This design was run with a modified .lib file in place of the original IHP SG13G2 PDK's. Gate delays, capacitances and power were changed (see the excerpt below), so these are not the results of the original IHP SG13G2. The PDK's .lef, .gds and wire RC files are unchanged.

File: config.mk
export PLATFORM = ihp-sg13g2
export DESIGN_NAME = msk_tx_frame_ctrl
export DESIGN_NICKNAME = d
export VERILOG_FILES = /design/src/rtl/msk_tx_frame_ctrl.sv
export SDC_FILE = /design/constraint.sdc
export NUM_CORES = 1
export LEC_CHECK = 0
export BUFFER_PORTS_ARGS = -buffer_cell sg13g2_buf_4
export CAP_MARGIN = 15
export CORE_MARGIN = 20
export CORE_UTILIZATION = 45
export CTS_CLUSTER_DIAMETER = 200
export DETAILED_ROUTE_END_ITERATION = 12
export LIB_FILES = /design/modified/sg13g2_stdcell_typ_1p20V_25C.lib
export PLACE_DENSITY = 0.67
export SETUP_SLACK_MARGIN = 0.05
export SLEW_MARGIN = 30
export SYNTH_ARGS = -nofsm -noshare
export SYNTH_HDL_FRONTEND = slang
export SYNTH_SLANG_ARGS = --single-unit
File: constraint.sdc
create_clock -name G_CLK_TX -period 1.15 [get_ports G_CLK_TX]
set_input_delay 0.0575 -clock G_CLK_TX [delete_from_list [all_inputs] [get_ports G_CLK_TX]]
set_output_delay 0.0575 -clock G_CLK_TX [all_outputs]
set_load 0.005 [all_outputs]
File: src/rtl/msk_tx_frame_ctrl.sv
`default_nettype none
// ============================================================================
//  Module   : msk_tx_frame_ctrl
//  Purpose  : Frame sequencer for the MSK modulator. Emits PREAMBLE_LEN
//             preamble bytes followed by frame_len payload bytes drawn from
//             an upstream valid/ready byte stream. Each byte gets a one-cycle
//             modulator reset (LOAD), then SAMPLES_PER_BYTE cycles of enable.
//  Ports    : G_CLK_TX   - TX clock (only clock)
//             reset      - synchronous active-high reset
//             start      - frame request, sampled in IDLE only
//             frame_len  - payload byte count, latched with start
//             abort      - kill current frame (highest priority)
//             s_data/s_valid/s_ready - upstream byte stream
//             mod_rst_n/mod_enable/mod_data - modulator controls
//             busy/done/underrun/byte_cnt   - status
//  Revision : 1.0 - initial release
// ============================================================================
module msk_tx_frame_ctrl #(
  parameter int         SAMPLES_PER_BYTE = 256,
  parameter int         PREAMBLE_LEN     = 4,
  parameter logic [7:0] PREAMBLE_BYTE    = 8'h55
) (
  input  logic       G_CLK_TX,
  input  logic       reset,
  input  logic       start,
  input  logic [7:0] frame_len,
  input  logic       abort,
  input  logic [7:0] s_data,
  input  logic       s_valid,
  output logic       s_ready,
  output logic       mod_rst_n,
  output logic       mod_enable,
  output logic [7:0] mod_data,
  output logic       busy,
  output logic       done,
  output logic       underrun,
  output logic [7:0] byte_cnt
);

  localparam int              SW        = $clog2(SAMPLES_PER_BYTE);
  localparam logic [SW-1:0]   SAMP_LAST = SW'(SAMPLES_PER_BYTE - 1);
  localparam logic [3:0]      PRE_INIT  = 4'(PREAMBLE_LEN);

  typedef enum logic [2:0] {
    S_IDLE = 3'd0,
    S_LOAD = 3'd1,
    S_RUN  = 3'd2,
    S_WAIT = 3'd3,
    S_DONE = 3'd4
  } state_t;

  state_t        state, state_nxt;
  logic [SW-1:0] samp_cnt, samp_nxt;
  logic [3:0]    pre_cnt, pre_nxt, pre_after;
  logic [7:0]    len_q, len_nxt;
  logic [7:0]    acc_cnt, acc_nxt;
  logic [7:0]    hold_data, hold_data_nxt;
  logic          hold_full, hold_full_nxt;
  logic [7:0]    byte_cnt_nxt;
  logic [7:0]    mod_data_nxt;
  logic          underrun_nxt;
  logic          s_ready_nxt;
  logic          handshake, hold_avail;
  logic          load_preamble, load_payload;

  // A byte arriving this cycle counts as available, so a late upstream
  // byte still goes straight into LOAD without an extra WAIT cycle.
  assign handshake  = s_valid & s_ready;
  assign hold_avail = hold_full | handshake;

  always_comb begin
    state_nxt     = state;
    samp_nxt      = samp_cnt;
    pre_nxt       = pre_cnt;
    pre_after     = pre_cnt;
    len_nxt       = len_q;
    acc_nxt       = acc_cnt;
    hold_data_nxt = hold_data;
    hold_full_nxt = hold_full;
    byte_cnt_nxt  = byte_cnt;
    mod_data_nxt  = mod_data;
    underrun_nxt  = 1'b0;
    load_preamble = 1'b0;
    load_payload  = 1'b0;

    if (handshake) begin
      acc_nxt       = acc_cnt + 8'd1;
      hold_data_nxt = s_data;
      hold_full_nxt = 1'b1;
    end

    case (state)
      S_IDLE: begin
        if (start && !abort) begin
          len_nxt      = frame_len;
          pre_nxt      = PRE_INIT;
          acc_nxt      = 8'd0;
          byte_cnt_nxt = 8'd0;
          if (PRE_INIT != 4'd0)       load_preamble = 1'b1;
          else if (hold_full)         load_payload  = 1'b1;
          else if (frame_len == 8'd0) state_nxt     = S_DONE; // nothing to send at all
          else                        state_nxt     = S_WAIT; // initial wait: no underrun
        end
      end
      S_LOAD: begin
        state_nxt = S_RUN;
        samp_nxt  = '0;
      end
      S_RUN: begin
        samp_nxt = samp_cnt + 1'b1;
        if (samp_cnt == SAMP_LAST) begin
          // A nonzero preamble counter during RUN means a preamble byte is on air.
          if (pre_cnt != 4'd0) pre_after    = pre_cnt - 4'd1;
          else                 byte_cnt_nxt = byte_cnt + 8'd1;
          pre_nxt = pre_after;
          if (pre_after != 4'd0)           load_preamble = 1'b1;
          else if (byte_cnt_nxt == len_q)  state_nxt     = S_DONE;
          else if (hold_avail)             load_payload  = 1'b1;
          else begin
            state_nxt    = S_WAIT;
            underrun_nxt = 1'b1;
          end
        end
      end
      S_WAIT: begin
        if (hold_avail) load_payload = 1'b1;
      end
      S_DONE: begin
        state_nxt = S_IDLE;
      end
      default: begin
        state_nxt = S_IDLE;
      end
    endcase

    if (load_preamble) begin
      state_nxt    = S_LOAD;
      mod_data_nxt = PREAMBLE_BYTE;
    end
    if (load_payload) begin
      state_nxt     = S_LOAD;
      mod_data_nxt  = hold_full ? hold_data : s_data;
      hold_full_nxt = 1'b0;
    end

    // Abort overrides everything; byte_cnt keeps the pre-abort value.
    if (abort && state != S_IDLE) begin
      state_nxt     = S_IDLE;
      hold_full_nxt = 1'b0;
      underrun_nxt  = 1'b0;
      byte_cnt_nxt  = byte_cnt;
      mod_data_nxt  = mod_data;
    end

    s_ready_nxt = !hold_full_nxt && (state_nxt != S_IDLE) && (acc_nxt < len_nxt);
  end

  // Outputs are registered from next-state values so each one lines up with
  // the state it accompanies.
  always_ff @(posedge G_CLK_TX) begin
    if (reset) begin
      state      <= S_IDLE;
      samp_cnt   <= '0;
      pre_cnt    <= 4'd0;
      len_q      <= 8'd0;
      acc_cnt    <= 8'd0;
      hold_data  <= 8'd0;
      hold_full  <= 1'b0;
      byte_cnt   <= 8'd0;
      mod_data   <= 8'd0;
      mod_rst_n  <= 1'b0;
      mod_enable <= 1'b0;
      busy       <= 1'b0;
      done       <= 1'b0;
      underrun   <= 1'b0;
      s_ready    <= 1'b0;
    end else begin
      state      <= state_nxt;
      samp_cnt   <= samp_nxt;
      pre_cnt    <= pre_nxt;
      len_q      <= len_nxt;
      acc_cnt    <= acc_nxt;
      hold_data  <= hold_data_nxt;
      hold_full  <= hold_full_nxt;
      byte_cnt   <= byte_cnt_nxt;
      mod_data   <= mod_data_nxt;
      mod_rst_n  <= (state_nxt == S_RUN);
      mod_enable <= (state_nxt == S_RUN);
      busy       <= (state_nxt != S_IDLE);
      done       <= (state_nxt == S_DONE);
      underrun   <= underrun_nxt;
      s_ready    <= s_ready_nxt;
    end
  end

endmodule
`default_nettype wire

File: ihp-sg13g2_excerpts/config.mk
# From ihp-sg13g2/config.mk (excerpt)
# The design's config.mk overrides what is set with ?=.
export DONT_USE_CELLS += \
sg13g2_lgcp_1 \
sg13g2_sighold \
sg13g2_slgcp_1 \
sg13g2_dfrbp_2
export IO_PLACER_V ?= Metal2
export IO_PLACER_H ?= Metal3
export MIN_ROUTING_LAYER    ?= Metal2
export MAX_ROUTING_LAYER    ?= Metal5
File: ihp-sg13g2_excerpts/tech.lef
# From ihp-sg13g2/lef/sg13g2_tech.lef (excerpt)
LAYER Metal2
  TYPE ROUTING ;
  DIRECTION VERTICAL ;
  PITCH 0.48 ;
  WIDTH 0.20 ;
END Metal2
LAYER Metal3
  TYPE ROUTING ;
  DIRECTION HORIZONTAL ;
  PITCH 0.42 ;
  WIDTH 0.20 ;
END Metal3
LAYER Metal4
  TYPE ROUTING ;
  DIRECTION VERTICAL ;
  PITCH 0.48 ;
  WIDTH 0.20 ;
END Metal4
LAYER Metal5
  TYPE ROUTING ;
  DIRECTION HORIZONTAL ;
  PITCH 0.42 ;
  WIDTH 0.20 ;
END Metal5
# From ihp-sg13g2/lef/sg13g2_stdcell.lef (excerpt)
SITE CoreSite
  CLASS CORE ;
  SIZE 0.48 BY 3.78 ;
END CoreSite
File: ihp-sg13g2_excerpts/setRC.tcl
# From ihp-sg13g2/setRC.tcl (excerpt)
# Resistance in kohm and capacitance in pF, per um of wire. Final timing uses extracted values instead.
set_layer_rc -layer Metal2 -resistance 2.53519E-03 -capacitance 1.69121E-04
set_layer_rc -layer Metal3 -resistance 1.54329E-03 -capacitance 1.82832E-04
set_layer_rc -layer Metal4 -resistance 6.31424E-04 -capacitance 1.66454E-04
set_layer_rc -layer Metal5 -resistance 6.84051E-04 -capacitance 8.57431E-05
set_wire_rc -signal -resistance 2.07259E-03 -capacitance 1.73072E-04
set_wire_rc -clock -resistance 2.48603E-03 -capacitance 1.44812E-04
File: ihp-sg13g2_excerpts/modified/cells.lib
/* modified .lib (not the original values) */
/* Excerpt of the modified library that the flow read. It holds, for a selection of cell families,
   the type with the most instances after synthesis. It also covers part of the worst setup path
   after layout. Delay tables are given for some arcs of that path, cut to the rows and columns near
   its slews and loads. Where several tables fit an arc's edges, the slowest sets its delay; tables
   that set no delay on this path are left out. Further tables are examples, with their first few
   index points only. Other cells, attributes and tables are omitted. */
/* /design/modified/sg13g2_stdcell_typ_1p20V_25C.lib (modified) */
library (sg13g2_stdcell_typ_1p20V_25C) {
  delay_model : table_lookup;
  capacitive_load_unit (1,pf);
  leakage_power_unit : "1pW";
  time_unit : "1ns";
  voltage_unit : "1V";
  input_threshold_pct_fall : 50;
  input_threshold_pct_rise : 50;
  nom_voltage : 1.2;
  output_threshold_pct_fall : 50;
  output_threshold_pct_rise : 50;
  slew_lower_threshold_pct_fall : 20;
  slew_lower_threshold_pct_rise : 20;
  slew_upper_threshold_pct_fall : 80;
  slew_upper_threshold_pct_rise : 80;
  power_lut_template (POWER_7x7ds1) {
    variable_1 : input_transition_time;
    variable_2 : total_output_net_capacitance;
  }
  lu_table_template (TIMING_DELAY_7x7ds1) {
    variable_1 : input_net_transition;
    variable_2 : total_output_net_capacitance;
  }
  power_lut_template (passive_POWER_7x1ds1) {
    variable_1 : input_transition_time;
  }
  cell (sg13g2_a21oi_1) {
    area : 9.072;
    cell_leakage_power : 111.043;
    pin (Y) {
      direction : "output";
      function : "!((A1*A2)+B1)";
      internal_power () {
        related_pin : "B1";
        rise_power (POWER_7x7ds1) {
          index_1 ("0.0186, 0.0966");
          index_2 ("0.001, 0.0234");
          values ( \
            "0.00273393, 0.0032794", \
            "0.00266146, 0.00297601" \
          );
        }
      }
    }
    pin (A1) {
      direction : "input";
      capacitance : 0.00220016;
      rise_capacitance : 0.00217972;
      fall_capacitance : 0.0022206;
    }
    pin (A2) {
      direction : "input";
      capacitance : 0.00222613;
      rise_capacitance : 0.00225995;
      fall_capacitance : 0.00219231;
    }
    pin (B1) {
      direction : "input";
      capacitance : 0.00210115;
      rise_capacitance : 0.00215262;
      fall_capacitance : 0.00204969;
    }
  }
  cell (sg13g2_a221oi_1) {
    area : 14.5152;
    pin (Y) {
      direction : "output";
      function : "!((A1*A2)+(B1*B2)+C1)";
      timing () {
        related_pin : "B1";
        timing_sense : negative_unate;
        timing_type : combinational;
        when : "(A1 * !A2 * B2 * !C1)";
        cell_rise (TIMING_DELAY_7x7ds1) {
          index_1 ("0.0186, 0.0966");
          index_2 ("0.001, 0.0234");
          values ( \
            "0.0668049, 0.207362", \
            "0.0854735, 0.228165" \
          );
        }
      }
    }
    pin (A1) {
      direction : "input";
      capacitance : 0.00216558;
      rise_capacitance : 0.00214711;
      fall_capacitance : 0.00218405;
    }
    pin (A2) {
      direction : "input";
      capacitance : 0.0021918;
      rise_capacitance : 0.00222705;
      fall_capacitance : 0.00215656;
    }
    pin (B1) {
      direction : "input";
      capacitance : 0.00213491;
      rise_capacitance : 0.00212883;
      fall_capacitance : 0.00214098;
    }
    pin (B2) {
      direction : "input";
      capacitance : 0.00220503;
      rise_capacitance : 0.00225223;
      fall_capacitance : 0.00215784;
    }
    pin (C1) {
      direction : "input";
      capacitance : 0.00208481;
      rise_capacitance : 0.00214136;
      fall_capacitance : 0.00202825;
    }
  }
  cell (sg13g2_and2_1) {
    area : 9.072;
    cell_leakage_power : 140.362;
    pin (X) {
      direction : "output";
      function : "(A*B)";
      timing () {
        related_pin : "A";
        timing_sense : positive_unate;
        timing_type : combinational;
        cell_rise (TIMING_DELAY_7x7ds1) {
          index_1 ("0.0186, 0.0966");
          index_2 ("0.001, 0.0234, 0.039");
          values ( \
            "0.0590048, 0.120223, 0.159119", \
            "0.0876536, 0.149738, 0.188566" \
          );
        }
      }
    }
    pin (A) {
      direction : "input";
      capacitance : 0.00177979;
      rise_capacitance : 0.00178106;
      fall_capacitance : 0.00177852;
    }
    pin (B) {
      direction : "input";
      capacitance : 0.00177528;
      rise_capacitance : 0.00181265;
      fall_capacitance : 0.00173792;
    }
  }
  cell (sg13g2_buf_1) {
    area : 7.2576;
    cell_leakage_power : 88.2536;
    pin (X) {
      direction : "output";
      function : "A";
    }
    pin (A) {
      direction : "input";
      capacitance : 0.00199178;
      rise_capacitance : 0.0020176;
      fall_capacitance : 0.00196596;
    }
  }
  cell (sg13g2_buf_2) {
    area : 9.072;
    pin (X) {
      direction : "output";
      function : "A";
      timing () {
        related_pin : "A";
        timing_sense : positive_unate;
        timing_type : combinational;
        cell_fall (TIMING_DELAY_7x7ds1) {
          index_1 ("0.0186, 0.0966");
          index_2 ("0.001, 0.0468");
          values ( \
            "0.0457858, 0.091926", \
            "0.0729965, 0.120112" \
          );
        }
      }
    }
    pin (A) {
      direction : "input";
      capacitance : 0.00230495;
      rise_capacitance : 0.00234344;
      fall_capacitance : 0.00226646;
    }
  }
  cell (sg13g2_dfrbpq_1) {
    area : 48.9888;
    cell_leakage_power : 331.835;
    pin (Q) {
      direction : "output";
      function : "IQ";
      timing () {
        related_pin : "CLK";
        timing_sense : non_unate;
        timing_type : rising_edge;
        cell_fall (TIMING_DELAY_7x7ds1) {
          index_1 ("0.0186, 0.0966, 0.174");
          index_2 ("0.001, 0.0234, 0.039");
          values ( \
            "0.123428, 0.167294, 0.194985", \
            "0.153515, 0.197482, 0.225282", \
            "0.173742, 0.217686, 0.245455" \
          );
        }
      }
    }
    pin (CLK) {
      direction : "input";
      capacitance : 0.00193878;
      rise_capacitance : 0.00207854;
      fall_capacitance : 0.00177571;
      internal_power () {
        rise_power (passive_POWER_7x1ds1) {
          index_1 ("0.0186, 0.0966");
          values ( \
            "0.0123724, 0.0119398" \
          );
        }
      }
    }
    pin (D) {
      direction : "input";
      capacitance : 0.000993734;
      rise_capacitance : 0.000986671;
      fall_capacitance : 0.0010008;
    }
    pin (RESET_B) {
      direction : "input";
      capacitance : 0.00356066;
      rise_capacitance : 0.00356761;
      fall_capacitance : 0.00355487;
    }
    ff (IQ,IQN) {
      clear : "RESET_B'";
      clocked_on : "CLK";
      next_state : "D";
    }
  }
  cell (sg13g2_inv_1) {
    area : 5.4432;
    cell_leakage_power : 33.3917;
    pin (Y) {
      direction : "output";
      function : "!(A)";
      timing () {
        related_pin : "A";
        timing_sense : negative_unate;
        timing_type : combinational;
        cell_rise (TIMING_DELAY_7x7ds1) {
          index_1 ("0.0186, 0.0966, 0.174");
          index_2 ("0.001, 0.0234");
          values ( \
            "0.0133671, 0.055183", \
            "0.0258917, 0.0827964", \
            "0.0321485, 0.10467" \
          );
        }
      }
    }
    pin (A) {
      direction : "input";
      capacitance : 0.00255203;
      rise_capacitance : 0.00259809;
      fall_capacitance : 0.00250598;
    }
  }
  cell (sg13g2_mux2_1) {
    area : 18.144;
    cell_leakage_power : 184.754;
    pin (X) {
      direction : "output";
      function : "(!S*A0)+(S*A1)";
      timing () {
        related_pin : "A0";
        timing_sense : positive_unate;
        timing_type : combinational;
        cell_rise (TIMING_DELAY_7x7ds1) {
          index_1 ("0.0186, 0.0966");
          index_2 ("0.001, 0.0234, 0.039");
          values ( \
            "0.0676534, 0.128128, 0.16614", \
            "0.0980647, 0.158824, 0.196918" \
          );
        }
      }
    }
    pin (A0) {
      direction : "input";
      capacitance : 0.00205761;
      rise_capacitance : 0.00208903;
      fall_capacitance : 0.00202618;
    }
    pin (A1) {
      direction : "input";
      capacitance : 0.00213461;
      rise_capacitance : 0.00216591;
      fall_capacitance : 0.00210332;
    }
    pin (S) {
      direction : "input";
      capacitance : 0.00373723;
      rise_capacitance : 0.00377148;
      fall_capacitance : 0.00370298;
    }
  }
  cell (sg13g2_nand2_1) {
    area : 7.2576;
    cell_leakage_power : 71.4961;
    pin (Y) {
      direction : "output";
      function : "!(A*B)";
      internal_power () {
        related_pin : "B";
        rise_power (POWER_7x7ds1) {
          index_1 ("0.0186, 0.0966, 0.174");
          index_2 ("0.001, 0.0234");
          values ( \
            "0.00143861, 0.00154742", \
            "0.00132611, 0.00144703", \
            "0.0014119, 0.00140155" \
          );
        }
      }
    }
    pin (A) {
      direction : "input";
      capacitance : 0.00268391;
      rise_capacitance : 0.00272271;
      fall_capacitance : 0.00264512;
    }
    pin (B) {
      direction : "input";
      capacitance : 0.00276965;
      rise_capacitance : 0.00287931;
      fall_capacitance : 0.00265999;
    }
  }
  cell (sg13g2_nand3_1) {
    area : 9.072;
    pin (Y) {
      direction : "output";
      function : "!(A*B*C)";
      timing () {
        related_pin : "C";
        timing_sense : negative_unate;
        timing_type : combinational;
        cell_fall (TIMING_DELAY_7x7ds1) {
          index_1 ("0.0186, 0.0966");
          index_2 ("0.001, 0.0234");
          values ( \
            "0.0400058, 0.134759", \
            "0.058025, 0.156634" \
          );
        }
      }
    }
    pin (A) {
      direction : "input";
      capacitance : 0.00267819;
      rise_capacitance : 0.00271164;
      fall_capacitance : 0.00264473;
    }
    pin (B) {
      direction : "input";
      capacitance : 0.00279883;
      rise_capacitance : 0.00289687;
      fall_capacitance : 0.00270079;
    }
    pin (C) {
      direction : "input";
      capacitance : 0.00277063;
      rise_capacitance : 0.00288323;
      fall_capacitance : 0.00265802;
    }
  }
  cell (sg13g2_nor2_1) {
    area : 7.2576;
    cell_leakage_power : 43.1202;
    pin (Y) {
      direction : "output";
      function : "!(A+B)";
    }
    pin (A) {
      direction : "input";
      capacitance : 0.00200685;
      rise_capacitance : 0.00198804;
      fall_capacitance : 0.00202566;
    }
    pin (B) {
      direction : "input";
      capacitance : 0.00192658;
      rise_capacitance : 0.00197523;
      fall_capacitance : 0.00187792;
    }
  }
  cell (sg13g2_nor4_2) {
    area : 21.7728;
    pin (Y) {
      direction : "output";
      function : "!(A+B+C+D)";
      timing () {
        related_pin : "D";
        timing_sense : negative_unate;
        timing_type : combinational;
        cell_rise (TIMING_DELAY_7x7ds1) {
          index_1 ("0.0186, 0.0966");
          index_2 ("0.001, 0.0468");
          values ( \
            "0.0392275, 0.214146", \
            "0.0545184, 0.230285" \
          );
        }
      }
    }
    pin (A) {
      direction : "input";
      capacitance : 0.00380086;
      rise_capacitance : 0.00375695;
      fall_capacitance : 0.00384476;
    }
    pin (B) {
      direction : "input";
      capacitance : 0.00377333;
      rise_capacitance : 0.00376187;
      fall_capacitance : 0.00378477;
    }
    pin (C) {
      direction : "input";
      capacitance : 0.00374356;
      rise_capacitance : 0.0037621;
      fall_capacitance : 0.00372502;
    }
    pin (D) {
      direction : "input";
      capacitance : 0.00365242;
      rise_capacitance : 0.00377433;
      fall_capacitance : 0.00353051;
    }
  }
  cell (sg13g2_o21ai_1) {
    area : 9.072;
    cell_leakage_power : 100.046;
    pin (Y) {
      direction : "output";
      function : "!((A1+A2)*B1)";
      timing () {
        related_pin : "A1";
        timing_sense : negative_unate;
        timing_type : combinational;
        cell_rise (TIMING_DELAY_7x7ds1) {
          index_1 ("0.0186, 0.0966, 0.174");
          index_2 ("0.001, 0.0234");
          values ( \
            "0.0454522, 0.152066", \
            "0.0648368, 0.174102", \
            "0.0774411, 0.19296" \
          );
        }
      }
    }
    pin (A1) {
      direction : "input";
      capacitance : 0.00232637;
      rise_capacitance : 0.00239028;
      fall_capacitance : 0.00226245;
    }
    pin (A2) {
      direction : "input";
      capacitance : 0.00230501;
      rise_capacitance : 0.002434;
      fall_capacitance : 0.00217603;
    }
    pin (B1) {
      direction : "input";
      capacitance : 0.00221464;
      rise_capacitance : 0.00227674;
      fall_capacitance : 0.00215255;
    }
  }
  cell (sg13g2_or2_1) {
    area : 9.072;
    cell_leakage_power : 127.533;
    pin (X) {
      direction : "output";
      function : "(A+B)";
    }
    pin (A) {
      direction : "input";
      capacitance : 0.00246875;
      rise_capacitance : 0.0024593;
      fall_capacitance : 0.00247819;
    }
    pin (B) {
      direction : "input";
      capacitance : 0.00229712;
      rise_capacitance : 0.00234896;
      fall_capacitance : 0.00224527;
    }
  }
  cell (sg13g2_or4_1) {
    area : 14.5152;
    pin (X) {
      direction : "output";
      function : "(A+B+C+D)";
      timing () {
        related_pin : "A";
        timing_sense : positive_unate;
        timing_type : combinational;
        cell_fall (TIMING_DELAY_7x7ds1) {
          index_1 ("0.0186, 0.0966, 0.174");
          index_2 ("0.001, 0.0234, 0.039");
          values ( \
            "0.203094, 0.297888, 0.342647", \
            "0.231636, 0.326407, 0.371949", \
            "0.252225, 0.347678, 0.392837" \
          );
        }
      }
    }
    pin (A) {
      direction : "input";
      capacitance : 0.00258785;
      rise_capacitance : 0.00260102;
      fall_capacitance : 0.00257468;
    }
    pin (B) {
      direction : "input";
      capacitance : 0.00249715;
      rise_capacitance : 0.00253225;
      fall_capacitance : 0.00246206;
    }
    pin (C) {
      direction : "input";
      capacitance : 0.00246439;
      rise_capacitance : 0.00251537;
      fall_capacitance : 0.00241342;
    }
    pin (D) {
      direction : "input";
      capacitance : 0.00238229;
      rise_capacitance : 0.00248657;
      fall_capacitance : 0.00227801;
    }
  }
  cell (sg13g2_tiehi) {
    area : 7.2576;
    cell_leakage_power : 48.7755;
    pin (L_HI) {
      direction : "output";
      function : "1";
    }
  }
  cell (sg13g2_xnor2_1) {
    area : 14.5152;
    cell_leakage_power : 179.186;
    pin (Y) {
      direction : "output";
      function : "!(A^B)";
      timing () {
        related_pin : "A";
        timing_sense : non_unate;
        timing_type : combinational;
        cell_fall (TIMING_DELAY_7x7ds1) {
          index_1 ("0.0966, 0.174");
          index_2 ("0.001, 0.0234, 0.039");
          values ( \
            "0.0802428, 0.187754, 0.255623", \
            "0.0997795, 0.220903, 0.291433" \
          );
        }
      }
    }
    pin (A) {
      direction : "input";
      capacitance : 0.0053407;
      rise_capacitance : 0.00537223;
      fall_capacitance : 0.00530917;
    }
    pin (B) {
      direction : "input";
      capacitance : 0.00483389;
      rise_capacitance : 0.00485413;
      fall_capacitance : 0.00481366;
    }
  }
}
Results with the modified .lib:
* Use of the excerpt's cells after synthesis
Cells by type:
- dfrbpq_1 | number 60, total area 2939.3 um^2
- a21oi_1 | number 59, total area 535.2 um^2
- nand2_1 | number 55, total area 399.2 um^2
- o21ai_1 | number 44, total area 399.2 um^2
- buf_1 | number 39, total area 283.0 um^2
- nor2_1 | number 39, total area 283.0 um^2
- inv_1 | number 21, total area 114.3 um^2
- nand3_1 | number 16, total area 145.2 um^2
- mux2_1 | number 11, total area 199.6 um^2
- or2_1 | number 8, total area 72.6 um^2
- xnor2_1 | number 7, total area 101.6 um^2
- and2_1 | number 7, total area 63.5 um^2
- a221oi_1 | number 6, total area 87.1 um^2
- buf_2 | number 5, total area 45.4 um^2
- nor4_2 | number 2, total area 43.5 um^2
- or4_1 | number 2, total area 29.0 um^2
- tiehi | number 1, total area 7.3 um^2
- other types (16) | number 123, total area 1360.4 um^2
- all cells | number 505, total area 7108.4 um^2

* Worst setup path after layout, arc by arc
Loads are pin plus wire capacitance. Wire resistance can move a delay away from a plain table lookup.
Launch: path kind register to register, launch clock arrival 0.2218 ns
Arc by arc:
- dfrbpq_1 | timing arc CLK to Q, edges rise to fall, wire delay to the input 0.0000 ns, input slew 0.0191 ns, fanout 2, load capacitance 0.0074 pF, cell delay 0.1362 ns, arrival at the output 0.3580 ns
- or4_1 | timing arc A to X, edges fall to fall, wire delay to the input 0.0001 ns, input slew 0.0255 ns, fanout 1, load capacitance 0.0049 pF, cell delay 0.2223 ns, arrival at the output 0.5804 ns
- buf_4 | timing arc A to X, edges fall to fall, wire delay to the input 0.0000 ns, input slew 0.0512 ns, fanout 6, load capacitance 0.0197 pF, cell delay 0.0683 ns, arrival at the output 0.6487 ns
- nor4_2 | timing arc D to Y, edges fall to rise, wire delay to the input 0.0001 ns, input slew 0.0225 ns, fanout 2, load capacitance 0.0134 pF, cell delay 0.0874 ns, arrival at the output 0.7362 ns
- xnor2_1 | timing arc A to Y, edges rise to fall, wire delay to the input 0.0002 ns, input slew 0.1096 ns, fanout 2, load capacitance 0.0074 pF, cell delay 0.1146 ns, arrival at the output 0.8510 ns
- nor3_2 | timing arc C to Y, edges fall to rise, wire delay to the input 0.0001 ns, input slew 0.0701 ns, fanout 1, load capacitance 0.0043 pF, cell delay 0.0485 ns, arrival at the output 0.8995 ns
- nand3_1 | timing arc C to Y, edges rise to fall, wire delay to the input 0.0000 ns, input slew 0.0446 ns, fanout 2, load capacitance 0.0104 pF, cell delay 0.0861 ns, arrival at the output 0.9856 ns
- buf_2 | timing arc A to X, edges fall to fall, wire delay to the input 0.0001 ns, input slew 0.0788 ns, fanout 6, load capacitance 0.0181 pF, cell delay 0.0842 ns, arrival at the output 1.0699 ns
- a221oi_1 | timing arc B1 to Y, edges fall to rise, wire delay to the input 0.0002 ns, input slew 0.0306 ns, fanout 2, load capacitance 0.0078 pF, cell delay 0.1122 ns, arrival at the output 1.1823 ns
- nor2b_1 | timing arc B_N to Y, edges rise to rise, wire delay to the input 0.0001 ns, input slew 0.1125 ns, fanout 1, load capacitance 0.0019 pF, cell delay 0.0724 ns, arrival at the output 1.2548 ns
End of the path: arrival time 1.2548 ns, required time 1.2826 ns, path slack 0.0278 ns

Results with the modified .lib:
==> metrics.cfg <==
[floorplan]
pin_count=43
rows=32
tapCellCount=0
start_util=0.469
core_area_um2=15200
die-area_um2=27500
fp.dieW_um=166
die_height_um=166

[synth]
yosysSeqAreaShare=0.413
ys.flop_type=dfrbpq_1
avgSynthCellArea_um2=14.1
yosysWarnings=1
ys_top_cells_by_area=dfrbpq_1 41%, a21oi_1 7.5%, nand2_1 5.6%, o21ai_1 5.6%, buf_1 4.0%
synth.largest_area_cell=dfrbpq_1
synthDistinctLibCells=33
synth.cell_area_um2=7110
ys_ff_latch=60
syn_inst=505
synth_top_area_share=0.413

[finish]
drive_gt1_frac=0.107
nets=674
syn_to_final_growth_pct=25.2
diodes=0
nFillCells=853

[critical_path]
critPathMaxFanout=6
r2r_start=pre_cnt[2]
arrival_ps=1250
critPathKind=reg -> reg
r2r_slack_ps=30
worstPathRequired_ps=1280
end_kind=flip-flop
r2r_end=hold_full
r2r_cells=9
worstSetupStartpointType=flip-flop

[detailed_routing]
vias=3857
drc=0
drtIter0Drc=255
ant_nets=0
wl_per_cell_um=21.4
routed_via_density=5.89
wirelength_mm=14.0
drtPass1Iterations=4

[power_and_ir_drop]
p_leak_nw=359
p_per_area_nw_per_um2=614
vdd_drop_max_uv=15200

[hold_path]
hp-start=reset
holdPathEnd=state[0]
hold_path_class=in -> reg
holdPathStages=4

[clock_network]
path_clk_slew_ps=20
root_buffer=buf_4
cts_buffers=17
cts_tree=done
clock_latency_ps=230
cts_buffer_depth=2
h-tree-depth=4
cts.sinks=60

[global_route]
grt_pass1_wl_mm=23.4
antenna_found_initial=0
grt_overflow=0
grt_max_degree=17
track_usage=0.0718
grt_pass1_vias=3814

[sta]
finalWorstSetupSlack_ps=27.8
holdWs_ps=18.1
worstMarginPinSlew_ps=196
rsz0062_at_grt=true
fmax_ghz=0.891
hold_viol_final=0
relSlewSlack=0.922
period_needed_ps=1120
finalClockSkew_ps=4.54
post-route-period-util=0.976
finalSetupViolations=0
drv_slew=0
drv_fanout=1

[placement]
portBuffers=42
dp_slack_ps=32.4
place_congestion=0.494
dpl.hpwl_mm=10.8

[job]
max_cap_violations=0

[run_status]
violations=max-fanout violations
status=finished with violations

[worst max path at each step]
stage	start	endpoint
floorplan	pre_cnt[1]	mod_data[1]
global route	pre_cnt[2]	hold_full
global placement	pre_cnt[3]	hold_full
detailed placement	pre_cnt[3]	hold_full
CTS	pre_cnt[2]	hold_full
finish	pre_cnt[2]	hold_full
[report_power, final]
part           internal (mW)  switching [mW]
Sequential              3.25          0.0327
Combinational          0.228           0.204
Clock                   1.24           0.513
Total                   4.72           0.750
[logic make-up after synthesis]
group | Yosys count | synth area share
multiplexers | 11 | 0.0281
flip-flops | 60 | 0.413
XOR/XNOR | 13 | 0.0265
AO/OA/AOI/OAI | 129 | 0.177
AND/OR/NAND/NOR | 222 | 0.279
other | 1 | 0.00102
buffers and inverters | 69 | 0.0743
[critical path, cell delays in order, from the launching register on]
cell and delay, ps:
dfrbpq_1 140, or4_1 220, buf_4 70, nor4_2 90
xnor2_1 110, nor3_2 50, nand3_1 90, buf_2 80
a221oi_1 110, nor2b_1 70
[stage by stage]
step	util	setup TNS [ps]	instance area, um2	total power, mW	cells
finish	0.587	0	8900	5.47	655
floorplan	-	0	7540	3.53	564
CTS	0.584	0	8850	5.50	650
global placement	0.537	0	8130	3.67	610
global route	0.587	-339	8900	5.65	655
detailed placement	0.537	0	8130	3.68	610
[final cells by class]
type / count / area, um2 / share of cell area
multi-input cells: 375 / 3650 / 0.410
repair buffers: 118 / 1340 / 0.151
tie cells: 60 / 435 / 0.0489
flip-flops and latches: 60 / 2940 / 0.330
clock buffers: 21 / 421 / 0.0473
inverters: 21 / 114 / 0.0128
[cells in the mapped netlist (all sizes together), types with 8 or more instances]
| master | n |
|---|---|
| a21o | 9 |
| a21oi | 60 |
| a22oi | 10 |
| buf | 48 |
| dfrbpq | 60 |
| inv | 21 |
| mux2 | 11 |
| nand2 | 56 |
| nand2b | 19 |
| nand3 | 16 |
| nand4 | 14 |
| nor2 | 39 |
| nor2b | 13 |
| nor3 | 23 |
| nor4 | 8 |
| o21ai | 44 |
| or2 | 8 |
[state kept, by name, summed over array words and instances (netlist names)]
| signal | flops |
|---|---|
| mod_data | 8 |
| len_q | 8 |
| hold_full | 1 |
| underrun | 1 |
| s_ready | 1 |
| samp_cnt | 8 |
| acc_cnt | 8 |
| state | 3 |
| byte_cnt | 8 |
| pre_cnt | 4 |
| mod_enable | 1 |
| busy | 1 |
| hold_data | 8 |
[layout by cell type, fill, tap and decap left out]
cell / count
buf_4: 44
inv_1: 21
nor4_1: 6
nand2_1: 55
nand2b_1: 19
a21oi_1: 59
dlygate4sd3_1: 17
a21oi_2: 1
dfrbpq_1: 60
buf_1: 58
buf_8: 17
nand3b_1: 6
tiehi: 60
xor2_1: 6
a221oi_1: 6
nor3_2: 1
a21o_1: 9
and4_1: 4
xnor2_1: 7
nand3_1: 16
or2_1: 8
nor3_1: 22
buf_2: 3
a22oi_1: 10
nor2b_1: 13
or3_1: 1
or4_1: 2
nor2_1: 38
nor4_2: 2
and2_1: 7
nand2_2: 1
o21ai_1: 44
nor2_2: 1
nand4_1: 14
mux2_1: 11
and3_1: 6
[repair_timing]
item                       4_1_cts  5_1_grt
setup endpoints to repair       10       22
resized for setup                0        2
hold buffers                    17        0
setup buffers                    2        5
hold endpoints to repair        16        0
pin swaps                        1        5
[per-layer routing]
metal / GRT usage / wire length [um] / vias to the layer above
Metal5: 0 / 0 / -
Metal1: - / - / 2030
Metal2: 0.188 / 7730 / 1741
Metal4: 0 / 300 / 0
Metal3: 0.109 / 6010 / 86
(Power assumes the default switching activity.)
